===== config.mk =====
export PLATFORM = ihp-sg13g2
export DESIGN_NAME = ddio_tx_fsm
export DESIGN_NICKNAME = d
export VERILOG_FILES = /design/src/rtl/ddio_tx_fsm.sv
export SDC_FILE = /design/constraint.sdc
export NUM_CORES = 1
export LEC_CHECK = 0
export ABC_AREA = 1
export BUFFER_PORTS_ARGS = -buffer_cell sg13g2_buf_4
export CAP_MARGIN = 20
export CORE_AREA = 20 20 117 120
export CTS_CLUSTER_SIZE = 8
export DETAILED_ROUTE_END_ITERATION = 8
export DIE_AREA = 0 0 137 140
export SETUP_SLACK_MARGIN = 0.5
export SLEW_MARGIN = 30
export SYNTH_ARGS = -nofsm -noshare
export SYNTH_HDL_FRONTEND = slang
export SYNTH_SLANG_ARGS = --single-unit
export TNS_END_PERCENT = 20

===== constraint.sdc =====
create_clock -name clk -period 1.49 [get_ports clk]
set_input_delay 0.0745 -clock clk [delete_from_list [all_inputs] [get_ports clk]]
set_output_delay 0.0745 -clock clk [all_outputs]
set_load 0.03 [all_outputs]

===== src/rtl/ddio_tx_fsm.sv =====
// Burst transmitter next-state logic and datapath for a DDIO output pair; the state register lives outside.
// Optional LOAD-stall timeout is enabled by defining DDIO_TX_TIMEOUT_EN.
module ddio_tx_fsm #(
    parameter int nbr_states = 2,
    parameter int DATA_W     = 16,
    parameter int BURST_LEN  = 8
) (
    input  logic                  clk,
    input  logic                  rst,
    input  logic [nbr_states:0]   state_reg,
    output logic [nbr_states:0]   state_next,
    input  logic                  start,
    input  logic [DATA_W-1:0]     din,
    input  logic                  din_valid,
    output logic                  din_ready,
    output logic [DATA_W/2-1:0]   dout_h,
    output logic [DATA_W/2-1:0]   dout_l,
    output logic                  dout_en,
    output logic                  busy,
    output logic                  done,
    output logic                  err
);

    localparam int SW = nbr_states + 1;
    localparam int HW = DATA_W / 2;
    localparam logic [7:0] LAST_IDX = 8'(BURST_LEN - 1);

    typedef enum logic [SW-1:0] {
        S_IDLE = SW'(0),
        S_LOAD = SW'(1),
        S_SEND = SW'(2),
        S_DONE = SW'(3)
    } state_e;

    logic [7:0]        word_cnt_q;
    logic [DATA_W-1:0] word_q;
    logic [HW-1:0]     dout_h_q;
    logic [HW-1:0]     dout_l_q;
    logic              dout_en_q;
    logic              done_q;
    logic              timeout_hit;

`ifdef DDIO_TX_TIMEOUT_EN
    logic [7:0] to_cnt_q;
    logic       err_q;

    assign timeout_hit = (to_cnt_q == 8'hFF);

    // Counts consecutive stalled LOAD cycles; any other cycle restarts it.
    always_ff @(posedge clk) begin
        if (rst) begin
            to_cnt_q <= '0;
            err_q    <= 1'b0;
        end else begin
            if (state_reg == S_LOAD && !din_valid && !timeout_hit)
                to_cnt_q <= to_cnt_q + 8'd1;
            else
                to_cnt_q <= '0;

            if (state_reg == S_LOAD && !din_valid && timeout_hit)
                err_q <= 1'b1;
            else if (state_reg == S_IDLE && start)
                err_q <= 1'b0;
        end
    end

    assign err = err_q;
`else
    assign timeout_hit = 1'b0;
    assign err         = 1'b0;
`endif

    always_comb begin
        state_next = S_IDLE;
        if (!rst) begin
            case (state_reg)
                S_IDLE:  state_next = start ? S_LOAD : S_IDLE;
                S_LOAD: begin
                    if (din_valid)
                        state_next = S_SEND;
                    else if (timeout_hit)
                        state_next = S_DONE;
                    else
                        state_next = S_LOAD;
                end
                S_SEND:  state_next = (word_cnt_q == LAST_IDX) ? S_DONE : S_LOAD;
                S_DONE:  state_next = S_IDLE;
                default: state_next = S_IDLE;
            endcase
        end
    end

    always_ff @(posedge clk) begin
        if (rst) begin
            word_cnt_q <= '0;
            word_q     <= '0;
            dout_h_q   <= '0;
            dout_l_q   <= '0;
            dout_en_q  <= 1'b0;
            done_q     <= 1'b0;
        end else begin
            dout_en_q <= 1'b0;
            done_q    <= 1'b0;
            case (state_reg)
                S_IDLE: ;
                S_LOAD: begin
                    if (din_valid)
                        word_q <= din;
                end
                S_SEND: begin
                    dout_h_q   <= word_q[DATA_W-1:HW];
                    dout_l_q   <= word_q[HW-1:0];
                    dout_en_q  <= 1'b1;
                    word_cnt_q <= word_cnt_q + 8'd1;
                end
                S_DONE: begin
                    done_q     <= 1'b1;
                    word_cnt_q <= '0;
                end
                // Illegal codes fall back to IDLE, so the next burst starts clean.
                default: word_cnt_q <= '0;
            endcase
        end
    end

    assign din_ready = (state_reg == S_LOAD);
    assign busy      = (state_reg != S_IDLE);
    assign dout_h    = dout_h_q;
    assign dout_l    = dout_l_q;
    assign dout_en   = dout_en_q;
    assign done      = done_q;

endmodule


# Word-level counts from Yosys, hierarchy flattened
# Cells that the tools add are included.
# Widths: inputs -> output; s select.
[classes]
mux = 8
n_addsub = 1
n_reduce_logical = 4
n_eq_ne = 4
[ops]
columns = ["cell", "count"]
rows = [
  ["$pmux 8 s2", 1],
  ["$add 8x1->8 const B", 1],
  ["$eq 8x3->1 const B", 1],
  ["$eq 3x2->1 const B", 2],
  ["$mux 2", 3],
  ["$pmux 2 s3", 1],
  ["$eq 3x1->1 const B", 1],
  ["$logic_not 3->1", 1],
  ["$mux 1", 3],
  ["$reduce_bool 3->1", 1],
  ["$reduce_and 2->1", 1],
  ["$reduce_or 2->1", 1],
]
[totals]
ff_bits = 42
input_bits = 23
wordCells = 23

# Logic depth before layout (Yosys ltp)
# Gate-level depths: netlist of run 1.
[logic_depth]
word_depth = 4
ltp_mapped = 7

# Worst setup path after synthesis of run 1
# OpenSTA, ideal clock, no wires.
[synth_path]
path_kind = "input-to-output"
start = "input port state_reg[2]"
end = "output port state_next[1]"
path_buffers = 1
cell_stages = 6
t_required_ps = 1416
setup_slack_ps = 497
arrival_time_ps = 919
cell_sequence = "nor2_2 -> inv_4 -> nor2_2 -> nand2_2 -> buf_4 -> o21ai_1"
[synth_between]
elab_chain_len = 3
elab_cells_between_ends = 5
cone_classes = "eq/ne: 2; mux: 2; reduce/logical: 1"
[synth_lines]
columns = ["item", "line_no", "rtl"]
rows = [
  ["start: declaration", "10", "input logic [nbr_states:0] state_reg,"],
  ["$eq 3x1->1", "-", ""],
  ["via din_ready", "15", "output logic din_ready,"],
  ["$pmux 2 s3", "76", "case (state_reg)"],
  ["$mux 2", "75", "if (!rst) begin"],
  ["end: declaration", "11", "output logic [nbr_states:0] state_next,"],
]
# The timed path passes the listed nets, and every way through them passes these cells.

# Final worst setup path of run 1
[layout_path]
start = "register word_cnt_q[5]"
end = "output port state_next[1]"
[layout_between]
elab_chain_len = 4
[layout_lines]
columns = ["item", "line_no", "rtl"]
rows = [
  ["start: declaration", "35", "logic [7:0] word_cnt_q;"],
  ["start signal: assignment", "114", "word_cnt_q <= word_cnt_q + 8'd1;"],
  ["$eq 8x3->1", "86", "S_SEND: state_next = (word_cnt_q == LAST_IDX) ? S_DONE : S_LOAD;"],
  ["$mux 2", "86", ""],
  ["$pmux 2 s3", "76", ""],
  ["$mux 2", "75", ""],
]
# Every way passes these cells.

==> results of run 1 <==
[layout by cell type (no fill, tap or decap)]
cell type      synthesis  routed
dfrbpq_1              42      41
o21ai_1               38      38
nand2b_1               3       3
nor2_2                 2       3
xnor2_1                1       1
dfrbpq_2               0       1
nand2_2                1       1
nor4_2                 0       1
nor3_2                 1       1
inv_4                  1       1
tielo                  1       2
buf_2                  3       1
nor3_1                 3       3
dlygate4sd3_1          0       3
nor2_1                 8       7
buf_1                  7      18
tiehi                  1      42
nand4_1                1       1
buf_4                  2      54
nand2_1               11      11
a21oi_1               37      37
inv_2                  1       2
nand3_1                6       6
inv_1                 24      29
nand3b_1               1       1
[what timing repair did]
item	4_1_cts	5_1_grt
gates cloned	0	0
hold endpoints to repair	1	2
pin swaps	1	1
setup endpoints to repair	2	10
hold buffers	1	2
setup buffers	2	3
gates resized for setup	1	3
[metal layers]
layer	part of all wire [%]	up-vias	global-route usage [%]	wire length, um
Metal3	40	2	6.64	2500
Metal4	0.37	0	0	23
Metal1	-	859	-	-
Metal5	0	-	0	0
Metal2	59	636	12.8	3700
[area by class of cell]
class / instances / area, sq um
tie cells: 44 / 319
repair buffers: 67 / 842
multi-input cells: 114 / 1040
inverters: 26 / 151
fillers: 537 / 4540
flip-flops and latches: 42 / 2060
clock inverters: 6 / 32.7
clock buffers: 9 / 131
[sequential cells by signal, indices dropped and copies added, names as in the netlist]
signal,flops
dout_h,8
dout_l,8
word_cnt_q,8
dout_en,1
done,1
word_q,16
[cells by family (layout without fill, tap and decap cells)]
logic type	Yosys count	after routing	share of synthesized area [%]
compound gates	75	75	20.3
flops	42	42	61.4
simple gates	38	38	9.85
buf+inv	38	108	7.63
other cells	2	44	0.433
xor+xnor	1	1	0.433
[where the power goes]
group	switching [mW]	internal [mW]
clock	0.260	0.234
sequential	0.0111	1.57
combinational	0.0989	0.0752
total	0.370	1.88
[synthesized netlist by cell type]
| cell type | number |
|---|---|
| nand3_1 | 6 |
| o21ai_1 | 38 |
| nand2_2 | 1 |
| xnor2_1 | 1 |
| nand2_1 | 11 |
| nand2b_1 | 3 |
| inv_4 | 1 |
| tiehi | 1 |
| nor2_1 | 8 |
| nor2_2 | 2 |
| nor3_2 | 1 |
| buf_2 | 3 |
| dfrbpq_1 | 42 |
| nand3b_1 | 1 |
| nor4_1 | 1 |
| buf_1 | 7 |
| inv_1 | 24 |
| tielo | 1 |
| inv_2 | 1 |
| a21oi_1 | 37 |
| buf_4 | 2 |
| nor3_1 | 3 |
| nand4_1 | 1 |
[stage by stage]
stage	hold WS (ps)	power, mW
after floorplan	130	1.68
after global routing	7.19	2.33
after global placement	228	1.77
after detailed placement	227	1.77
final	27.3	2.25
after CTS	5.58	2.26
[critical path, delay by kind of cell (launching register included)]
kind / cells / cell delay (ps)
buf+inv: 2 / 170
flops: 1 / 190
simple gates: 3 / 300
compound gates: 1 / 60
[how the worst min path moves through the flow]
stage | start | endpoint | slack, ps | cells after the start
after floorplan | state_reg[2] | done | 130 | 1
after global placement | state_reg[2] | done | 230 | 2
after detailed placement | state_reg[2] | done | 230 | 2
after CTS | state_reg[0] | done | 6 | 3
after global routing | state_reg[1] | done | 7 | 3
final | state_reg[1] | done | 30 | 3
==> key figures, run 1 <==
Route
  • Vias per inst: 4.86
  • Detailed Route Iter0 Violations: 91
  • Total wire length: 6.23 mm
  • Via count: 1,497
  • Pre-antenna DRT Iters: 4
  • Routed len/inst: 20.2 um
  • Drt drc: 0
  • Routed Antenna Nets: 0

Critical path
  • Cells on worst reg2reg path: 7
  • Worst path arrival time: 950 ps
  • Critical Path Source: word_cnt_q[5]
  • R2R Path Start: word_cnt_q[1]
  • Worst path cell trace: inv_2 > nand2b_1 > nor4_2 > nand3b_1 > o21ai_1 > buf_4
  • Slowest CP cell: dfrbpq_1
  • Critical Path RT: 1420 ps
  • R2R setup slack: 520 ps
  • Critical R2R Capture: word_cnt_q[6]
  • Crit Path Max Fanout: 2
  • Crit path kind: register to primary output
  • Crit. End Element: primary output
  • Critical Path Sink: state_next[1]
  • Startpoint class of the critical path: register
  • CP max stage delay: 190 ps

Yosys
  • Avg Inst Size Synth: 17.1 sq um
  • Post-synthesis sequential area ratio: 61.4%
  • Synth area leaders: dfrbpq_1 (61%), o21ai_1 (10%), a21oi_1 (10%)
  • Synth top area share: 61.4%
  • Synth cell types: 23
  • FF+latch count, synth: 42
  • Post-synth top area cell: dfrbpq_1
  • Post-Syn Area: 3350 sq um
  • Yosys warns: 1
  • Gate count after technology mapping: 196

Placement
  • Detailed placement HPWL: 4.85 mm
  • Placed Cells: 285
  • Place WS: 305 ps
  • Port Buffer Count: 44
  • Area after DPL: 4310 sq um
  • GPL Wtd Cong: 0.504

Clock network
  • Total CTS buffers: 9
  • CTS tree: built
  • CTS HTree Levels: 3
  • Clk buf depth: 2
  • Skew-Pair Late Insertion Delay: 230 ps
  • Clk sink count: 42
  • Root Buffer: buf_4
  • Worst-path clk slew: 40 ps

Power
  • Max IR drop VDD: 0.00595 V
  • P_leak: 307 nW
  • Pwr dens: 491 nW/um^2

Global routing
  • Vias in the first global route: 1,572
  • Initial antenna violation count: 0
  • Total global routing track utilization: 4.65%
  • First-pass GRT wire length: 9.72 mm
  • Grt ovf: 0
  • Largest net degree at the start of global routing: 9

Final layout
  • Layout Area Growth over Synthesis: 36.4%
  • # diodes: 0
  • Util after Layout: 50.2%
  • Post-route cell area: 4570 sq um
  • Post-Layout Cell Count: 308
  • Nets: 327
  • Share of layout cells above drive strength 1: 21.1%

STA
  • Final TNS setup: 0 ps
  • Max Freq: 973 MHz
  • Slew HR: 91.6%
  • Final Hold Viols: 0
  • Max-slew violations: 0
  • Setup violators final: 0
  • Clk_skew: 6.90 ps
  • Worst Tran Pin Value: 211 ps
  • RSZ-0062 raised after global routing: true
  • Fin crit period: 1030 ps
  • Final worst slack: 462 ps
  • Final Cycle Share: 69.0%
  • Max-fanout violation count: 0

Floorplan
  • Tap Count: 0
  • Die height: 140 um
  • Die width: 137 um
  • Initial Utilization: 36.8%
  • Io pins: 47
  • Die ar.: 19,200 sq um
  • Row cnt: 25
  • Total core area: 9120 sq um

Hold path
  • Min-Delay Path Class: primary input to register

Run status
  • Status: complete, no violations

Flow run
  • Max-cap violations: 0
(Power assumes the default switching activity.)
==> run 2, diff against run 1 <==
==> constraint.sdc (replaced) <==
create_clock -name clk -period 0.85 [get_ports clk]
set_input_delay 0.0425 -clock clk [delete_from_list [all_inputs] [get_ports clk]]
set_output_delay 0.0425 -clock clk [all_outputs]
set_load 0.03 [all_outputs]
==> key figures, run 2 (same netlist as run 1, synthesis figures left out) <==
Run status
  • Status: finished with violations
  • Failing checks: hold timing, setup timing

Critical path
  • Critical R2R Capture: word_cnt_q[6]
  • Startpoint class of the critical path: register
  • R2R setup slack: -80 ps (-600 ps)
  • Crit. End Element: primary output
  • Critical Path RT: 810 ps (-610 ps)
  • R2R Path Start: word_cnt_q[0]
  • Cells on worst reg2reg path: 8 (+1)
  • Worst path arrival time: 980 ps (+30 ps)
  • Crit path kind: register to primary output
  • Crit Path Max Fanout: 3 (+1)

Route
  • Routed len/inst: 20.1 um (-0.56%)
  • Metal3 WL: 2.59 mm (+3.4%)
  • Total wire length: 6.57 mm (+5.6%)
  • Pre-antenna DRT Iters: 4 (unchanged)
  • Metal4 wire length: 48 um (+110%)
  • Detailed Route Iter0 Violations: 82 (-9.9%)
  • Drt drc: 0 (unchanged)
  • Vias per inst: 4.84 (-0.40%)
  • Routed Antenna Nets: 0 (unchanged)
  • Wl on Metal2: 3.94 mm (+6.4%)
  • Via count: 1,583 (+5.7%)

Floorplan
  • Die height: 140 um (unchanged)
  • Row cnt: 25 (unchanged)
  • Die width: 137 um (unchanged)
  • Io pins: 47 (unchanged)
  • Tap Count: 0 (unchanged)
  • Initial Utilization: 36.8% (unchanged)
  • Die ar.: 19,200 sq um (unchanged)
  • Total core area: 9120 sq um (unchanged)

STA
  • RSZ-0062 raised after global routing: true
  • Clk_skew: 3.17 ps (-3.73 ps)
  • Worst Tran Pin Value: 127 ps (-84.1 ps)
  • Max-slew violations: 0 (unchanged)
  • Final Hold Viols: 1 (+1)
  • Final worst slack: -175 ps (-637 ps)
  • Final Cycle Share: 121%
  • Slew HR: 95.0% (+3.4 points)
  • Setup violators final: 5 (+5)
  • Max-fanout violation count: 0 (unchanged)
  • Fin crit period: 1030 ps
  • Max Freq: 975 MHz
  • Final hold slack: -68.5 ps (-95.8 ps)

Hold path
  • Min-Delay Path Class: primary input to register
  • Worst Min Path Start: state_reg[2]
  • Hold Crit Depth: 2 (-1)
  • Worst Hold Endpoint: done

Clock network
  • Root Buffer: buf_4
  • Worst-path clk slew: 40 ps (about the same)
  • Total CTS buffers: 9 (unchanged)
  • CTS HTree Levels: 3 (unchanged)
  • Clk sink count: 42 (unchanged)
  • CTS tree: built
  • Skew-Pair Late Insertion Delay: 220 ps (about the same)
  • Clk buf depth: 2 (unchanged)

Global routing
  • Largest net degree at the start of global routing: 9 (unchanged)
  • Initial antenna violation count: 0 (unchanged)
  • Grt ovf: 0 (unchanged)
  • Total global routing track utilization: 4.90% (+0.26 points)
  • First-pass GRT wire length: 10.3 mm (+6.2%)
  • Vias in the first global route: 1,642 (+4.5%)

Final layout
  • Commonest non-fill, non-tap cell in the layout: tiehi
  • Post-Layout Cell Count: 327 (+6.2%)
  • Max reg flops: 16 (unchanged)
  • # diodes: 0 (unchanged)
  • Layout Area Growth over Synthesis: 61.1%
  • Util after Layout: 59.3% (+9.1 points)
  • Commonest non-fill, non-tap cells in the layout: tiehi (42), o21ai_1 (38), buf_4 (36)
  • Share of layout cells above drive strength 1: 35.8% (+15 points)
  • Biggest register: word_q
  • Post-route cell area: 5400 sq um (+18%)
  • Nets: 346 (+5.8%)

Placement
  • Detailed placement HPWL: 4.92 mm (+1.4%)
  • Port Buffer Count: 44 (unchanged)
  • Placed Cells: 300 (+5.3%)
  • Area after DPL: 4510 sq um (+4.8%)
  • GPL Wtd Cong: 0.504 (-0.14%)

Power
  • Max IR drop VDD: 0.00603 V (+1.3%)
  • Pwr dens: 754 nW/um^2 (+54%)
  • P_leak: 281 nW (-8.3%)

Flow run
  • Max-cap violations: 0 (unchanged)
-- run 2: cell types whose count changed in the layout (fill, tap and decap cells not counted), moves of 3 or more --
| cell | before | now |
|---|---|---|
| inv_1 | 29 | 26 |
| nand2_1 | 11 | 7 |
| buf_4 | 54 | 36 |
| buf_2 | 1 | 5 |
| dlygate4sd3_1 | 3 | 0 |
| nor3_2 | 1 | 4 |
| nor3_1 | 3 | 0 |
| dfrbpq_1 | 41 | 26 |
| nand2_2 | 1 | 5 |
| buf_16 | 0 | 6 |
| buf_8 | 0 | 30 |
| dfrbpq_2 | 1 | 16 |
-- run 2: final cells by class --
class	count	area (sq um)
Inverter	26	187
Clock inverter	6	32.7
Fill cell	472	3710
Timing Repair Buffer	86	1550
Tie cell	44	319
Multi-Input combinational cell	114	1100
Sequential cell	42	2090
Clock buffer	9	131
-- run 2: worst max-delay path by stage --
stage	start	to	slack, ps	cells after the start
after global placement	state_reg[2]	word_q[14]	20	8
after detailed placement	state_reg[2]	dout_h[6]	-10	7
after global routing	word_cnt_q[4]	state_next[1]	-240	5
after floorplan	state_reg[2]	state_next[1]	-80	6
after CTS	word_cnt_q[5]	state_next[1]	-160	6
final	word_cnt_q[4]	state_next[1]	-180	5
-- run 2: worst max-delay path: stages, from the launching register on --
cell and delay (ps):
dfrbpq_2 190, nand2b_2 120, nor4_2 130, nand3b_1 110
o21ai_1 60, buf_4 140
-- run 2: repair_timing --
item	4_1_cts	5_1_grt
hold endpoints to repair	2	5
resized for setup	71	21
gates cloned	0	0
setup buffers	7	5
endpoints found under the setup margin	64	64
pin swaps	20	26
-- run 2: routing by layer --
metal	up-vias	track usage [%]	part of all wire (%)
Metal1	901	-	-
Metal2	672	13.3	60
Metal3	10	7.18	39
Metal4	0	0	0.73
Metal5	-	0	0
-- run 2: per-stage QoR --
step                      hold WS [ps]  setup TNS (ps)  total power, mW  setup WS, ps
after floorplan                   98.4            -171             2.95         -79.2
after global placement             190               0             3.13          15.5
after detailed placement           194           -38.1             3.13         -12.1
after CTS                        -75.0            -216             4.08          -155
after global routing             -85.4            -872             4.21          -241
final                            -68.5            -484             4.08          -175
-- run 2: where the power goes --
group          internal, mW  switching (mW)
Sequential             2.76          0.0252
Clock                 0.410           0.437
Combinational         0.248           0.195
Total                  3.42           0.658
==> run 3, diff against run 2 <==
--- a/config.mk
+++ b/config.mk
@@ -8,13 +8,14 @@
 export ABC_AREA = 1
 export BUFFER_PORTS_ARGS = -buffer_cell sg13g2_buf_4
 export CAP_MARGIN = 20
-export CORE_AREA = 20 20 117 120
+export CORE_AREA = 20 20 106 109
 export CTS_CLUSTER_SIZE = 8
 export DETAILED_ROUTE_END_ITERATION = 8
-export DIE_AREA = 0 0 137 140
+export DIE_AREA = 0 0 126 129
+export PLACE_DENSITY = 0.74
 export SETUP_SLACK_MARGIN = 0.5
 export SLEW_MARGIN = 30
 export SYNTH_ARGS = -nofsm -noshare
 export SYNTH_HDL_FRONTEND = slang
 export SYNTH_SLANG_ARGS = --single-unit
-export TNS_END_PERCENT = 20
+export TNS_END_PERCENT = 50
==> key figures, run 3 (same netlist as run 1, synthesis figures left out) <==
Final layout
  • Commonest non-fill, non-tap cells in the layout: tiehi (42), o21ai_1 (38), buf_4 (36)
  • Max reg flops: 16 (unchanged)
  • Layout Area Growth over Synthesis: 62.0%
  • Commonest non-fill, non-tap cell in the layout: tiehi
  • Nets: 356 (+2.9%)
  • # diodes: 0 (unchanged)
  • Biggest register: word_q
  • Util after Layout: 76.4% (+17 points)
  • Share of layout cells above drive strength 1: 35.2% (-0.57 points)

Critical path
  • Crit path kind: register to register
  • CP max stage delay: 200 ps (about the same)
  • Critical R2R Capture: word_cnt_q[7]
  • Crit. End Element: register
  • Slowest CP cell: dfrbpq_1
  • R2R Path Start: word_cnt_q[2]
  • Worst path arrival time: 1200 ps (+220 ps)
  • Cells on worst reg2reg path: 8 (unchanged)
  • Critical Path RT: 950 ps (+140 ps)
  • Worst path cell trace: nand3_1 > buf_1 > buf_2 > nor3_2 > nand2_2 > nand2_2 > nand3_1 > nand2_1
  • Crit Path Max Fanout: 3 (unchanged)
  • Startpoint class of the critical path: register
  • R2R setup slack: -250 ps (-170 ps)

Global routing
  • First-pass GRT wire length: 10.4 mm (+0.43%)
  • Largest net degree at the start of global routing: 9 (unchanged)
  • Initial antenna violation count: 0 (unchanged)
  • Total global routing track utilization: 5.92% (+1.0 points)
  • Grt ovf: 0 (unchanged)
  • Vias in the first global route: 1,690 (+2.9%)

Floorplan
  • Row cnt: 22 (-12%)
  • Total core area: 7110 sq um (-22%)
  • Die ar.: 16,300 sq um (-15%)
  • Initial Utilization: 47.2% (+10 points)
  • Die width: 126 um (-8.0%)
  • Die height: 129 um (-7.9%)
  • Tap Count: 0 (unchanged)
  • Io pins: 47 (unchanged)

Hold path
  • Min-Delay Path Class: primary input to register
  • Worst Hold Endpoint: done
  • Hold Crit Depth: 2 (unchanged)
  • Worst Min Path Start: state_reg[2]

Power
  • Clock power frac: 21.3% (+0.5 points)
  • Combinational power share: 10.8% (about the same)
  • P_leak: 163 nW (-42%)
  • Switching share of power: 16.6% (+0.45 points)
  • Max IR drop VDD: 0.00686 V (+14%)
  • Internal cell power: 3.42 mW (about the same)
  • Sequential Power Share: 67.9% (-0.4 points)
  • Pwr dens: 755 nW/um^2 (+0.12%)
  • Total net switching power: 0.680 mW (+3.4%)

Route
  • Wl on Metal2: 4.34 mm (+10%)
  • Via count: 1,769 (+12%)
  • Routed Antenna Nets: 0 (unchanged)
  • Detailed Route Iter0 Violations: 100 (+22%)
  • Metal4 wire length: 443 um (+820%)
  • Pre-antenna DRT Iters: 4 (unchanged)
  • Total wire length: 7.67 mm (+17%)
  • Routed len/inst: 22.7 um (+13%)
  • Drt drc: 0 (unchanged)
  • Top sig layer: Metal4
  • Vias per inst: 5.23 (+8.1%)
  • Metal3 WL: 2.88 mm (+11%)

Clock network
  • Root Buffer: buf_4
  • Skew-Pair Late Insertion Delay: 230 ps (about the same)
  • Total CTS buffers: 9 (unchanged)
  • Clk buf depth: 2 (unchanged)
  • CTS tree: built
  • CTS HTree Levels: 3 (unchanged)
  • Clk sink count: 42 (unchanged)
  • Worst-path clk slew: 40 ps (about the same)

Placement
  • Port Buffer Count: 44 (unchanged)
  • GPL Wtd Cong: 0.494 (-2.0%)
  • Detailed placement HPWL: 4.78 mm (-2.7%)
  • Place WS: -47.9 ps (-35.8 ps)

Flow run
  • Max-cap violations: 0 (unchanged)

Run status
  • Status: finished with violations
  • Failing checks: hold timing, setup timing

STA
  • Final Cycle Share: 129% (+8.2 points)
  • Final hold slack: -66.3 ps (+2.21 ps)
  • Max-slew violations: 0 (unchanged)
  • Worst Tran Pin Value: 181 ps (+54.6 ps)
  • Max-fanout violation count: 0 (unchanged)
  • Slew HR: 92.8% (-2.2 points)
  • Setup violators final: 6 (+1)
  • Clk_skew: 5.45 ps (+2.28 ps)
  • Max Freq: 913 MHz (-6.4%)
  • Fin crit period: 1100 ps (+70.0 ps)
  • RSZ-0062 raised after global routing: true
  • Final Hold Viols: 1 (unchanged)
  • Final worst slack: -245 ps (-70.0 ps)
-- run 3: timing repair --
| action | 4_1_cts | 5_1_grt |
|---|---|---|
| endpoints found under the setup margin | 64 | 64 |
| setup buffers | 12 | 15 |
| endpoints found under the hold margin | 1 | 3 |
| pin swaps | 9 | 17 |
| resized for setup | 69 | 27 |
-- run 3: final cells by class --
class / instances / area, sq um
tie cells: 44 / 319
flip-flops and latches: 42 / 2090
repair buffers: 96 / 1560
multi-input cells: 114 / 1100
clock buffers: 10 / 138
clock inverters: 6 / 32.7
inverters: 26 / 183
fillers: 275 / 1670
-- run 3: stage by stage --
step	cells	setup TNS, ps	hold slack [ps]	power [mW]	area [sq um]
global route	338	-1570	-86.9	4.24	5430
finish	338	-1120	-66.3	4.10	5430
floorplan	238	-170	98.4	2.95	3670
CTS	323	-454	-47.4	4.06	5100
global placement	295	-27.8	192	3.11	4420
detailed placement	295	-459	196	3.11	4420
-- run 3: power by group through the flow --
| stage | clock network (mW) | logic, mW | registers (mW) |
|---|---|---|---|
| 2_1_floorplan | 0 | 0.123 | 2.83 |
| 4_1_cts | 0.896 | 0.383 | 2.78 |
| 3_3_place_gp | 0 | 0.307 | 2.80 |
| 6_report | 0.873 | 0.442 | 2.79 |
| 5_1_grt | 0.978 | 0.472 | 2.79 |
| 3_5_place_dp | 0 | 0.310 | 2.80 |
-- run 3: worst max-delay path by stage --
stage	endpoint	slack [ps]	cells past startpoint	startpoint
3_3_place_gp	dout_l[7]	-20	7	state_reg[2]
3_5_place_dp	dout_l[6]	-50	7	state_reg[2]
6_report	word_cnt_q[7]	-250	8	word_cnt_q[2]
2_1_floorplan	state_next[1]	-80	6	state_reg[2]
4_1_cts	state_next[1]	-160	6	word_cnt_q[5]
5_1_grt	word_cnt_q[7]	-320	8	word_cnt_q[2]
-- run 3: per-layer routing --
metal	vias to the layer above	track usage (%)
Metal5	-	0
Metal2	784	16.7
Metal4	0	0
Metal1	920	-
Metal3	65	8.20
-- run 3: worst max-delay path, delay by kind of cell (launching register included) --
kind	cells	cell delay [ps]
flip-flops	1	200
AND/OR/NAND/NOR	6	590
buffers and inverters	2	170
